==> src/rtl/pipeline_hazard_ctrl.sv <==
// pipeline_hazard_ctrl
//   Stall/flush sequencer for the IF/ID, ID/EX, EX/MEM and MEM/WB pipeline
//   registers. It resolves three kinds of events:
//     - multi-cycle data-memory accesses: the whole pipe freezes and MEM/WB
//       takes a bubble every frozen cycle;
//     - load-use hazards: IF and ID hold, and a bubble goes into ID/EX;
//     - taken branches: the instruction in IF/ID is squashed.
//   A memory access that never completes is caught by a timeout counter and
//   parks the block in a sticky error state until reset.
//   A saturating counter records every cycle the PC was held.
//
// Ports
//   clk_i          clock, all state on the rising edge
//   rst_i          asynchronous active-low reset
//   ifid_rs1_i     rs1 of the instruction in ID
//   ifid_rs2_i     rs2 of the instruction in ID
//   idex_memread_i instruction in EX is a load
//   idex_rd_i      rd of the instruction in EX
//   branch_taken_i branch resolved taken in ID this cycle
//   exmem_memreq_i instruction in MEM accesses data memory
//   dmem_ready_i   data memory completes the access this cycle
//   pc_we_o, ifid_we_o, idex_we_o, exmem_we_o   pipeline register write enables
//   ifid_flush_o, idex_flush_o, memwb_flush_o   bubble/NOP inserts
//   err_o          sticky memory-timeout error
//   stall_cnt_o    cycles with pc_we_o=0 since reset, saturating
module pipeline_hazard_ctrl #(
    parameter int MEM_TIMEOUT = 16,
    parameter int CNT_W       = 32
) (
    input  logic             clk_i,
    input  logic             rst_i,
    input  logic [4:0]       ifid_rs1_i,
    input  logic [4:0]       ifid_rs2_i,
    input  logic             idex_memread_i,
    input  logic [4:0]       idex_rd_i,
    input  logic             branch_taken_i,
    input  logic             exmem_memreq_i,
    input  logic             dmem_ready_i,
    output logic             pc_we_o,
    output logic             ifid_we_o,
    output logic             ifid_flush_o,
    output logic             idex_we_o,
    output logic             idex_flush_o,
    output logic             exmem_we_o,
    output logic             memwb_flush_o,
    output logic             err_o,
    output logic [CNT_W-1:0] stall_cnt_o
);

    localparam int WCW = $clog2(MEM_TIMEOUT + 1);
    localparam logic [WCW-1:0] WAIT_LAST = WCW'(MEM_TIMEOUT - 1);

    typedef enum logic [1:0] {RUN, MEM_WAIT, ERR} state_t;

    state_t         state, state_nxt;
    logic [WCW-1:0] wait_cnt;
    logic           mem_stall;
    logic           load_use;
    logic           advance;

    assign mem_stall = exmem_memreq_i & ~dmem_ready_i;

    // x0 is never a real dependency, so a load targeting it cannot stall.
    assign load_use = idex_memread_i & (idex_rd_i != 5'd0) &
                      ((idex_rd_i == ifid_rs1_i) | (idex_rd_i == ifid_rs2_i));

    // Cycles in which the pipe is allowed to move. In MEM_WAIT the pending
    // request sits in the frozen EX/MEM register, so exmem_memreq_i is ignored
    // and only dmem_ready_i matters.
    assign advance = ((state == RUN) & ~mem_stall) |
                     ((state == MEM_WAIT) & dmem_ready_i);

    // State register and wait counter
    always_ff @(posedge clk_i or negedge rst_i) begin
        if (!rst_i) begin
            state    <= RUN;
            wait_cnt <= '0;
        end else begin
            state <= state_nxt;
            case (state)
                RUN:      if (mem_stall) wait_cnt <= WCW'(1);
                MEM_WAIT: wait_cnt <= dmem_ready_i ? '0 : wait_cnt + WCW'(1);
                default:  wait_cnt <= wait_cnt;
            endcase
        end
    end

    // Next-state logic
    always_comb begin
        state_nxt = state;
        case (state)
            RUN:      if (mem_stall) state_nxt = MEM_WAIT;
            MEM_WAIT: begin
                if (dmem_ready_i)
                    state_nxt = RUN;
                else if (wait_cnt == WAIT_LAST)
                    state_nxt = ERR;
            end
            default:  state_nxt = ERR;
        endcase
    end

    // Output logic
    always_comb begin
        pc_we_o       = 1'b1;
        ifid_we_o     = 1'b1;
        ifid_flush_o  = 1'b0;
        idex_we_o     = 1'b1;
        idex_flush_o  = 1'b0;
        exmem_we_o    = 1'b1;
        memwb_flush_o = 1'b0;
        if (!rst_i) begin
            pc_we_o       = 1'b0;
            ifid_we_o     = 1'b0;
            idex_we_o     = 1'b0;
            exmem_we_o    = 1'b0;
            ifid_flush_o  = 1'b1;
            idex_flush_o  = 1'b1;
            memwb_flush_o = 1'b1;
        end else if (advance) begin
            if (load_use) begin
                // ID holds, so a branch seen this cycle re-resolves next cycle.
                pc_we_o      = 1'b0;
                ifid_we_o    = 1'b0;
                idex_flush_o = 1'b1;
            end else if (branch_taken_i) begin
                ifid_flush_o = 1'b1;
            end
        end else begin
            // Freeze: nothing advances and MEM/WB gets a bubble so the held
            // instruction writes back exactly once, on release.
            pc_we_o       = 1'b0;
            ifid_we_o     = 1'b0;
            idex_we_o     = 1'b0;
            exmem_we_o    = 1'b0;
            memwb_flush_o = 1'b1;
        end
    end

    assign err_o = (state == ERR);

    // Stall-cycle performance counter
    always_ff @(posedge clk_i or negedge rst_i) begin
        if (!rst_i)
            stall_cnt_o <= '0;
        else if (!pc_we_o && (stall_cnt_o != {CNT_W{1'b1}}))
            stall_cnt_o <= stall_cnt_o + CNT_W'(1);
    end

endmodule
==> config.mk <==
export PLATFORM = ihp-sg13g2
export DESIGN_NAME = pipeline_hazard_ctrl
export DESIGN_NICKNAME = d
export VERILOG_FILES = /design/src/rtl/pipeline_hazard_ctrl.sv
export SDC_FILE = /design/constraint.sdc
export NUM_CORES = 1
export LEC_CHECK = 0
export ABC_CLOCK_PERIOD_IN_PS = 3150
export BUFFER_PORTS_ARGS = -buffer_cell sg13g2_buf_2
export CAP_MARGIN = 40
export CORE_MARGIN = 20
export CORE_UTILIZATION = 55
export CTS_BUF_LIST = sg13g2_buf_8
export CTS_CLUSTER_DIAMETER = 60
export CTS_CLUSTER_SIZE = 8
export DETAILED_ROUTE_END_ITERATION = 8
export PLACE_DENSITY_LB_ADDON = 0.08
export SLEW_MARGIN = 10
export SYNTH_ARGS = -nofsm -noshare
export SYNTH_HDL_FRONTEND = slang
export SYNTH_SLANG_ARGS = --single-unit
==> constraint.sdc <==
create_clock -name clk_i -period 3.15 [get_ports clk_i]
set_input_delay 0.315 -clock clk_i [delete_from_list [all_inputs] [get_ports clk_i]]
set_output_delay 0.315 -clock clk_i [all_outputs]
set_load 0.01 [all_outputs]
==> qor.txt, run 1 <==
POWER AND IR DROP
------------------------------------------------------------------------------------
Flop pwr share                                                                 0.623
Comb power frac                                                                0.109
Power Density                                                            277 nW/um^2
Leakage power                                                                 153 nW
Net switching power of the design                                         0.000228 W
Peak supply drop                                                             3510 uV
Internal power                                                             0.00102 W
Proportion of total power due to net switching                                 0.183
Part of the power in the clock network                                         0.268

SYNTHESIS
------------------------------------------------------------------------------------
Yosys warning count                                                                1
Sequential-to-total area share from yosys stat                                 0.513
Proportion of netlist area held by the largest area contributor                0.513
Mapped Avg Cell Area                                                      18.0 sq um
Dominant synthesized flop cell                                              dfrbpq_1
Synthesized netlist net count                                                    228
Post-Synthesis Cell Area                                                  3720 sq um
Synth top area cells                                                    dfrbpq_1 51%, xnor2_1 9.4%, xor2_1 4.7%
Flop and latch count out of synthesis                                             39
Count of different cell masters after synthesis                                   30
Number of instances in the synthesized netlist                                   207
Dominant cell type by area after synthesis                                  dfrbpq_1

TIMING
------------------------------------------------------------------------------------
Final-layout worst hold slack                                               0.293 ns
RSZ-0062 raised after global routing                                              no
Setup_tns                                                                       0 ns
Final hold viol count                                                              0
Shortest clock period the worst path allows after layout                     1.77 ns
Relative slew margins                                                          0.839
Worst Tran Pin Value                                                        0.403 ns
Final critical-path share of the clock period                                  0.562
Max Transition Viols Final                                                         0
Pins over their fanout limit                                                       0
Finish-stage setup viols                                                           0
Worst clock skew                                                          0.00208 ns
Peak Freq                                                                  0.564 GHz

DIE
------------------------------------------------------------------------------------
Std-Cell Core Area                                                        6520 sq um
Number of core rows                                                               21
Initial cell density of the core                                               0.571
Die Y                                                                    122 microns
Number of well taps                                                                0
Die width                                                                122 microns
Die Footprint                                                            14900 sq um
# IOs                                                                             61

CLOCK NETWORK
------------------------------------------------------------------------------------
PostCTS Resize Cnt                                                                 0
TritonCTS sink count                                                              39
Total CTS buffers                                                                  9
CTS H-tree lvls                                                                    3
TritonCTS clock tree                                                            done
Worst-skew pair later-pin latency                                            0.17 ns
Buffer levels on the longest clock path                                            2
Clock Tree Root                                                                buf_8
Clock transition at the registers of the reported paths                      0.03 ns
Total setup buffers inserted after CTS                                             0
CTS Hold Bufs                                                                      0

SETUP PATH
------------------------------------------------------------------------------------
Timing endpoint of the critical path                                    stall_cnt_o[8]
WP depth                                                                           8
Critical R2R Launch                                                     stall_cnt_o[6]
Depth of the worst register-to-register path                                       8
Crit start category                                                             flop
Startpoint of the worst setup timing path                               stall_cnt_o[6]
Sequence of cells on the critical path                                  and4_2 > nand4_1 > nor3_2 > a221oi_1 > buf_1 > buf_1 > nand4_1 > xnor2_1
Crit path arrival time                                                       1.81 ns
Master of the slowest instance on the critical path                           nor3_2
Minimum setup slack among reg-to-reg paths                                   1.38 ns
Endpoint type of the worst setup path                                           flop
Count of buffering cells on the critical path with inverters included              2
Destination of the worst register-to-register timing path               stall_cnt_o[8]
Worst Setup Path Type                                                        reg2reg
Slowest Stage Delay on Critical Path                                         0.27 ns
Family with the most delay on the worst path                            simple AND/OR/NAND/NOR gates
Maximum fanout encountered on the critical timing path                             7
Crit path required time                                                      3.19 ns

ROUTE
------------------------------------------------------------------------------------
Total number of vias                                                            1602
Iter 0 DRT Violations                                                             64
Routed wire length on Metal4                                              61 microns
DR pass1 iterations                                                                4
Total routed wirelength                                                      6.72 mm
Sum of routed wire segments on Metal2                                        3.49 mm
Number of vias per cell after detailed routing                                  5.70
Post-DR wirelength/cell                                                 23.9 microns
Routed Antenna Nets                                                                0
Metal3 Routed Length                                                         3.17 mm
Residual DRC count                                                                 0

FINISH
------------------------------------------------------------------------------------
Top library cells by usage in the layout, fill and taps aside           60 x buf_2, 39 x dfrbpq_1, 24 x xnor2_1
Layout cell share with drive strength beyond 1                                 0.260
Inserted Diodes                                                                    0
Commonest non-fill, non-tap cell in the layout                                 buf_2
Number of nets at the end of the flow                                            303
Number of fill cells                                                             311
Growth of design area from synthesis to finish                                 20.8%

PLACE
------------------------------------------------------------------------------------
Sum of net half-perimeters after detailed placement                          5.52 mm
Routability congestion estimate from global placement                          0.495
Port Buffer Count                                                                 60

GRT
------------------------------------------------------------------------------------
GRT Util Overall                                                              0.0649
Via count of the first global-routing pass                                      1720
Overall overflow remaining after global route                                      0
Largest net degree at the start of global routing                                  9
Antenna violations before repair                                                   0
Global-route wire length before repair                                       10.5 mm

STATUS
------------------------------------------------------------------------------------
Result of the run                                                       complete, no violations

JOB
------------------------------------------------------------------------------------
Number of maximum-capacitance constraint violations                                0

MIN PATH
------------------------------------------------------------------------------------
Path type of the worst min-delay path                                        reg2reg

[cell families after synthesis]
family / count (synthesis) / share of synthesized area
AOI/OAI and AO/OA: 21 / 0.0560
xor gates and xnor gates: 36 / 0.140
buffers and inverters: 18 / 0.0351
DFF: 39 / 0.513
muxes: 4 / 0.0195
and+or+nand+nor: 89 / 0.236
[registers in the layout, summed over array words and instances, names as in the netlist]
name / cells
stall_cnt_o: 32
wait_cnt: 5
state: 2
[metrics by stage]
step                      worst slack [ns]  cell area [sq um]  utilization  power [W]  cells
after floorplan                       1.71               3720            -   0.000848    207
after global placement                1.31               4280        0.656   0.000917    271
after detailed placement              1.26               4280        0.656   0.000920    271
after CTS                             1.39               4490        0.690    0.00126    281
after global routing                  1.24               4490        0.690    0.00129    281
final                                 1.38               4490        0.690    0.00125    281
[cell type report]
cell class | count | area (sq um) | share of cell area
repair buffers | 72 | 631 | 0.140
flip-flops and latches | 39 | 1910 | 0.425
clock inverters | 1 | 5.44 | 0.00121
clock buffers | 9 | 212 | 0.0472
inverters | 10 | 54.4 | 0.0121
multi-input cells | 150 | 1680 | 0.374
[how the worst min path moves through the flow]
stage                               start               to  slack [ns]  cells after the start
after floorplan               wait_cnt[3]      wait_cnt[3]        0.27                      1
after global placement    stall_cnt_o[15]  stall_cnt_o[15]        0.28                      1
after detailed placement  stall_cnt_o[26]  stall_cnt_o[26]        0.28                      1
after CTS                  stall_cnt_o[8]   stall_cnt_o[8]        0.30                      1
after global routing       stall_cnt_o[8]   stall_cnt_o[8]        0.31                      1
final                     stall_cnt_o[26]  stall_cnt_o[26]        0.29                      1
[per-layer routing]
layer / part of all wire / global-route usage / vias to the layer above
Metal1: - / - / 898
Metal4: 0.0091 / 0 / 0
Metal2: 0.52 / 0.156 / 694
Metal5: 0 / 0 / -
Metal3: 0.47 / 0.109 / 10
[cells in the mapped netlist (3+ instances only)]
| cell | instances |
|---|---|
| dfrbpq_1 | 39 |
| xnor2_1 | 24 |
| and2_1 | 14 |
| nand2_1 | 14 |
| nand4_1 | 14 |
| nand3_1 | 12 |
| xor2_1 | 12 |
| inv_1 | 10 |
| o21ai_1 | 9 |
| nor2_1 | 8 |
| and4_1 | 7 |
| a21oi_1 | 6 |
| nand2b_1 | 5 |
| and3_1 | 4 |
| buf_1 | 4 |
| mux2_1 | 4 |
| a22oi_1 | 3 |
| nor3_1 | 3 |
[power by group through the flow]
| stage | combinational, W | clock (W) | sequential, W |
|---|---|---|---|
| 6_report | 0.000136 | 0.000334 | 0.000777 |
| 5_1_grt | 0.000150 | 0.000359 | 0.000783 |
| 4_1_cts | 0.000138 | 0.000341 | 0.000777 |
| 3_5_place_dp | 0.000138 | 0 | 0.000783 |
| 3_3_place_gp | 0.000137 | 0 | 0.000780 |
| 2_1_floorplan | 0.0000630 | 0 | 0.000785 |
No activity file was read; power rests on OpenSTA's default activity.
==> run 2: changes to the inputs <==
ABC_CLOCK_PERIOD_IN_PS = 1800   (was 3150)
CORE_UTILIZATION = 54   (was 55)
clock period = 1.8 ns   (was 3.15 ns; I/O delays follow)
==> run 2 against run 1 <==
  * Wire length rose by 1.1%
  * Via count up 5.5%
  * Count of clock-buffer cells in the layout did not move
  * Setup slack got worse by 1.1 ns
  * Global-route usage is 0.24 points lower
  * Largest power group unchanged
  * Highest routed layer is now Metal5
==> qor.txt, run 2 (synthesis results as in run 1) <==
DIE
-----------------------------------------------------------------------------
Initial cell density of the core                                        0.568   -0.00332
Die Footprint                                                     15100 sq um   +1.2%
# IOs                                                                      61   unchanged
Die width                                                         123 microns   +0.62%
Std-Cell Core Area                                                 6550 sq um   +0.58%
Number of well taps                                                         0   unchanged
Number of core rows                                                        21   unchanged
Die Y                                                             123 microns   +0.62%

TIMING
-----------------------------------------------------------------------------
Final Worst Setup Slack                                              0.257 ns   -1.12 ns
Finish-stage setup viols                                                    0   unchanged
Pins over their fanout limit                                                0   unchanged
RSZ-0062 raised after global routing                                       no
Final critical-path share of the clock period                           0.857   +0.295
Setup_tns                                                                0 ns   unchanged
Peak Freq                                                           0.648 GHz   +15%
Max Transition Viols Final                                                  0   unchanged
Worst Tran Pin Value                                                 0.327 ns   -0.0756 ns
Final hold viol count                                                       0   unchanged
Relative slew margins                                                   0.870   +0.0301
Shortest clock period the worst path allows after layout              1.54 ns   -0.228 ns
Worst clock skew                                                   0.00229 ns   +0.000210 ns

SETUP PATH
-----------------------------------------------------------------------------
Crit path required time                                               1.83 ns   -1.36 ns
Maximum fanout encountered on the critical timing path                      8   +1
Minimum setup slack among reg-to-reg paths                            0.26 ns   -1.12 ns
Depth of the worst register-to-register path                                7   -1
Destination of the worst register-to-register timing path        stall_cnt_o[9]
Crit path arrival time                                                1.58 ns   -0.23 ns
Endpoint type of the worst setup path                                    flop
Critical R2R Launch                                              stall_cnt_o[7]
Worst Setup Path Type                                                 reg2reg
Crit start category                                                      flop

CLOCK NETWORK
-----------------------------------------------------------------------------
Total setup buffers inserted after CTS                                      0   unchanged
Clock transition at the registers of the reported paths               0.03 ns   about the same
Total CTS buffers                                                           9   unchanged
TritonCTS sink count                                                       39   unchanged
Worst-skew pair later-pin latency                                     0.17 ns   about the same
TritonCTS clock tree                                                     done
Clock Tree Root                                                         buf_8
Buffer levels on the longest clock path                                     2   unchanged
CTS H-tree lvls                                                             3   unchanged
PostCTS Resize Cnt                                                          0   unchanged
CTS Hold Bufs                                                               0   unchanged

JOB
-----------------------------------------------------------------------------
Number of maximum-capacitance constraint violations                         0   unchanged

ROUTE
-----------------------------------------------------------------------------
Sum of routed wire segments on Metal2                                 3.72 mm   +6.4%
Total number of vias                                                     1690   +5.5%
Routed Antenna Nets                                                         0   unchanged
DR pass1 iterations                                                         4   unchanged
Residual DRC count                                                          0   unchanged
Metal3 Routed Length                                                  3.03 mm   -4.5%
Total routed wirelength                                               6.79 mm   +1.1%
Number of vias per cell after detailed routing                           5.93   +4.0%
Post-DR wirelength/cell                                          23.8 microns   -0.33%
Routed wire length on Metal4                                       44 microns   -28%
Iter 0 DRT Violations                                                      46   -28%

GRT
-----------------------------------------------------------------------------
GRT Util Overall                                                       0.0626   -0.00236
Largest net degree at the start of global routing                           9   unchanged
Overall overflow remaining after global route                               0   unchanged
Via count of the first global-routing pass                               1701   -1.1%
Global-route wire length before repair                                10.7 mm   +2.1%
Antenna violations before repair                                            0   unchanged

FINISH
-----------------------------------------------------------------------------
Layout cell share with drive strength beyond 1                          0.256   -0.00365
Inserted Diodes                                                             0   unchanged
Commonest non-fill, non-tap cell in the layout                          buf_2
Top library cells by usage in the layout, fill and taps aside    60 x buf_2, 39 x dfrbpq_1, 24 x xnor2_1
Final design utilization                                                0.690   about the same
Number of flip-flops under the largest register name                       32   unchanged
Largest Register                                                  stall_cnt_o
Number of nets at the end of the flow                                     307   +1.3%
Top Registers                                                    stall_cnt_o: 32 flops, wait_cnt: 5 flops, state: 2 flops
Number of standard cells in the final layout excluding fillers            285   +1.4%
Growth of design area from synthesis to finish                          21.6%

MIN PATH
-----------------------------------------------------------------------------
Path type of the worst min-delay path                                  in2reg
Instance count along the most critical hold path                            4   +3
Endpoint of the worst hold-timing path                               state[0]
Worst min-delay path startpoint                                  dmem_ready_i

POWER AND IR DROP
-----------------------------------------------------------------------------
PnR Total Power                                                     0.00218 W   +75%
Leakage power                                                          156 nW   +1.6%
Peak supply drop                                                      3680 uV   +4.9%
Power Density                                                     481 nW/um^2   +74%

PLACE
-----------------------------------------------------------------------------
Post-placement worst setup slack                                     0.198 ns   -1.06 ns
Port Buffer Count                                                          60   unchanged
Sum of net half-perimeters after detailed placement                   5.46 mm   -1.0%
Number of placed cells counting well taps                                 275   +1.5%
Routability congestion estimate from global placement                   0.556   +12%

STATUS
-----------------------------------------------------------------------------
Result of the run                                                complete, no violations

-- run 2: per-stage QoR --
step                instance area, sq um  hold slack (ns)
floorplan                           3720            0.270
global placement                    4310            0.280
detailed placement                  4310            0.283
CTS                                 4520            0.248
global route                        4520            0.264
finish                              4520            0.255
-- run 2: critical path: stages (launching register included) --
cell,delay (ns)
dfrbpq_1,0.21
and4_2,0.23
nand4_1,0.18
nor3_2,0.21
a221oi_1,0.21
buf_1,0.18
nand3_1,0.09
xnor2_1,0.10
-- run 2: worst max path at each step --
stage | slack (ns) | cells past startpoint | to | startpoint
2_1_floorplan | 0.49 | 6 | stall_cnt_o[27] | stall_cnt_o[7]
4_1_cts | 0.24 | 7 | stall_cnt_o[9] | stall_cnt_o[7]
3_5_place_dp | 0.20 | 8 | stall_cnt_o[8] | idex_rd_i[3]
3_3_place_gp | 0.22 | 8 | stall_cnt_o[10] | idex_rd_i[3]
5_1_grt | 0.09 | 7 | stall_cnt_o[10] | state[0]
6_report | 0.26 | 7 | stall_cnt_o[9] | stall_cnt_o[7]
-- run 2: layout make-up --
class	instances	area, sq um
fillers	310	2030
clock buffers	9	212
repair buffers	76	660
inverters	10	54.4
multi-input cells	150	1680
clock inverters	1	5.44
flip-flops and latches	39	1910
-- run 2: power breakdown --
part | total (W) | internal, W | switching (W)
combinational | 0.000236 | 0.000119 | 0.000117
clock | 0.000583 | 0.000368 | 0.000215
sequential | 0.00136 | 0.00130 | 0.0000612
-- run 2: metal layers --
layer / global-route usage / part of all wire / vias up
Metal1: - / - / 907
Metal2: 0.159 / 0.55 / 763
Metal3: 0.0985 / 0.45 / 18
Metal4: 0 / 0.0065 / 2
Metal5: 0 / 0.00088 / -
==> run 3: changes to the inputs <==
CORE_MARGIN = 35   (was 20)
PLACE_DENSITY = 0.93   (was not set)
PLACE_DENSITY_LB_ADDON = not set   (was 0.08)
==> run 3 against run 2 <==
  * Critical path type unchanged
  * Clock skew hardly changed
  * Setup slack better by 0.0011 ns
  * Clock power about the same
  * Total power is 0.53% higher
  * Core utilization decreased by 0.44 points
  * Combinational power up 3%
==> qor.txt, run 3 (synthesis results as in run 1) <==
TIMING
------------------------------------------------------------------------------------
Relative slew margins                                                          0.877   +0.00762
Peak Freq                                                                  0.648 GHz   about the same
Final Worst Setup Slack                                                     0.258 ns   +0.00106 ns
Final critical-path share of the clock period                                  0.857   about the same
Max Transition Viols Final                                                         0   unchanged
Final hold viol count                                                              0   unchanged
Worst Tran Pin Value                                                        0.308 ns   -0.0191 ns
Shortest clock period the worst path allows after layout                     1.54 ns   -0.00106 ns
RSZ-0062 raised after global routing                                              no
Finish-stage setup viols                                                           0   unchanged
Pins over their fanout limit                                                       0   unchanged
Worst clock skew                                                          0.00193 ns   -0.000354 ns
Setup_tns                                                                       0 ns   unchanged

ROUTE
------------------------------------------------------------------------------------
Number of vias per cell after detailed routing                                  5.81   -1.9%
Residual DRC count                                                                 0   unchanged
Total number of vias                                                            1634   -3.3%
Total routed wirelength                                                      7.80 mm   +15%
Post-DR wirelength/cell                                                 27.7 microns   +16%
Iter 0 DRT Violations                                                            118   +160%
DR pass1 iterations                                                                4   unchanged
Routed Antenna Nets                                                                0   unchanged

PLACE
------------------------------------------------------------------------------------
Routability congestion estimate from global placement                          0.533   -4.2%
Sum of net half-perimeters after detailed placement                          6.48 mm   +19%
Port Buffer Count                                                                 60   unchanged
Post-detailed-placement cell area                                         4280 sq um   -0.67%
Post-placement worst setup slack                                            0.236 ns   +0.0381 ns

SETUP PATH
------------------------------------------------------------------------------------
Crit path required time                                                      1.84 ns   about the same
Critical R2R Launch                                                     stall_cnt_o[0]
Sequence of cells on the critical path                                  and4_1 > nand4_1 > nor3_2 > a221oi_1 > buf_1 > nand4_1 > xnor2_1
Worst Setup Path Type                                                        reg2reg
Crit start category                                                             flop
Slowest Stage Delay on Critical Path                                         0.24 ns   about the same
Depth of the worst register-to-register path                                       7   unchanged
Count of buffering cells on the critical path with inverters included              1   unchanged
Crit path top cell by count                                                  nand4_1
Maximum fanout encountered on the critical timing path                             8   unchanged
Master of the slowest instance on the critical path                         dfrbpq_1
Endpoint type of the worst setup path                                           flop
Minimum setup slack among reg-to-reg paths                                   0.26 ns   about the same
Crit path arrival time                                                       1.58 ns   about the same
Family with the most delay on the worst path                            simple AND/OR/NAND/NOR gates
Destination of the worst register-to-register timing path               stall_cnt_o[10]

CLOCK NETWORK
------------------------------------------------------------------------------------
Worst-skew pair later-pin latency                                            0.17 ns   about the same
CTS Hold Bufs                                                                      0   unchanged
CTS H-tree lvls                                                                    3   unchanged
Clock Tree Root                                                                buf_8
TritonCTS sink count                                                              39   unchanged
Clock transition at the registers of the reported paths                      0.03 ns   about the same
TritonCTS clock tree                                                            done
PostCTS Resize Cnt                                                                 0   unchanged
Total setup buffers inserted after CTS                                             0   unchanged
Total CTS buffers                                                                  9   unchanged
Buffer levels on the longest clock path                                            2   unchanged

GRT
------------------------------------------------------------------------------------
Antenna violations before repair                                                   0   unchanged
Via count of the first global-routing pass                                      1747   +2.7%
Global Route Metal2 Usage                                                      0.115   -0.0445
GRT Util Overall                                                              0.0451   -0.0175
Most congested layer reported by global routing                               Metal2
Metal4 track utilization from global routing                                       0   unchanged
Largest net degree at the start of global routing                                  9   unchanged
Global-route wire length before repair                                       11.7 mm   +9.1%
GR Layer Usage Metal3                                                         0.0701   -0.0284
Overall overflow remaining after global route                                      0   unchanged

FINISH
------------------------------------------------------------------------------------
Inserted Diodes                                                                    0   unchanged
Growth of design area from synthesis to finish                                 20.8%
Number of fill cells                                                             314   +1.3%
Layout cell share with drive strength beyond 1                                 0.260   +0.00365
Commonest non-fill, non-tap cell in the layout                                 buf_2
Top Registers                                                           stall_cnt_o: 32 flops, wait_cnt: 5 flops, state: 2 flops
Number of nets at the end of the flow                                            303   -1.3%
Top library cells by usage in the layout, fill and taps aside           60 x buf_2, 39 x dfrbpq_1, 24 x xnor2_1
Number of flip-flops under the largest register name                              32   unchanged
FF/Latch Area                                                             1910 sq um   unchanged
Area of combinational cells with multiple inputs                          1680 sq um   unchanged
Post-Layout Inst Area                                                     4490 sq um   -0.64%
Largest Register                                                         stall_cnt_o

POWER AND IR DROP
------------------------------------------------------------------------------------
Leakage power                                                                 156 nW   +0.48%
Power Density                                                            487 nW/um^2   +1.2%
Peak supply drop                                                             4890 uV   +33%

JOB
------------------------------------------------------------------------------------
Number of maximum-capacitance constraint violations                                0   unchanged

DIE
------------------------------------------------------------------------------------
Number of core rows                                                               21   unchanged
Number of well taps                                                                0   unchanged
Die Y                                                                    153 microns   +24%
Std-Cell Core Area                                                        6550 sq um   unchanged
# IOs                                                                             61   unchanged
Die width                                                                153 microns   +24%
Die Footprint                                                            23400 sq um   +55%
Initial cell density of the core                                               0.568   unchanged

STATUS
------------------------------------------------------------------------------------
Result of the run                                                       complete, no violations

MIN PATH
------------------------------------------------------------------------------------
Path type of the worst min-delay path                                       in2async

==> run 3: cell count changes in the layout (fill, tap and decap cells not counted), sizes merged <==
cell,delta
buf,-4
==> run 3: final cells by class <==
class	instances	area share
clock inverters	1	0.00121
repair buffers	72	0.140
clock buffers	9	0.0472
multi-input cells	150	0.374
flip-flops and latches	39	0.425
inverters	10	0.0121
==> run 3: worst max path at each step <==
stage,to,depth (start not counted),start,slack (ns)
after floorplan,stall_cnt_o[27],6,stall_cnt_o[7],0.49
after global placement,stall_cnt_o[27],8,idex_rd_i[3],0.30
after detailed placement,stall_cnt_o[27],8,idex_rd_i[3],0.24
after CTS,stall_cnt_o[10],7,stall_cnt_o[0],0.26
after global routing,ifid_we_o,7,state[0],0.13
final,stall_cnt_o[10],7,stall_cnt_o[0],0.26
==> run 3: per-stage QoR <==
step	utilization	power [W]	hold slack [ns]	instances
2_1_floorplan	-	0.00148	0.270	207
3_3_place_gp	0.653	0.00161	0.281	271
3_5_place_dp	0.653	0.00162	0.284	271
4_1_cts	0.686	0.00221	0.233	281
5_1_grt	0.686	0.00226	0.236	281
6_report	0.686	0.00219	0.239	281
==> run 3: metal layers <==
layer | share of wire | routed length, microns
Metal5 | 0 | 0
Metal2 | 0.56 | 4390
Metal4 | 0.018 | 139
Metal3 | 0.42 | 3270
==> run 3: power by group <==
| part | total (W) | internal [W] | switching (W) |
|---|---|---|---|
| clock network | 0.000581 | 0.000368 | 0.000213 |
| logic | 0.000244 | 0.000117 | 0.000127 |
| registers | 0.00136 | 0.00130 | 0.0000673 |
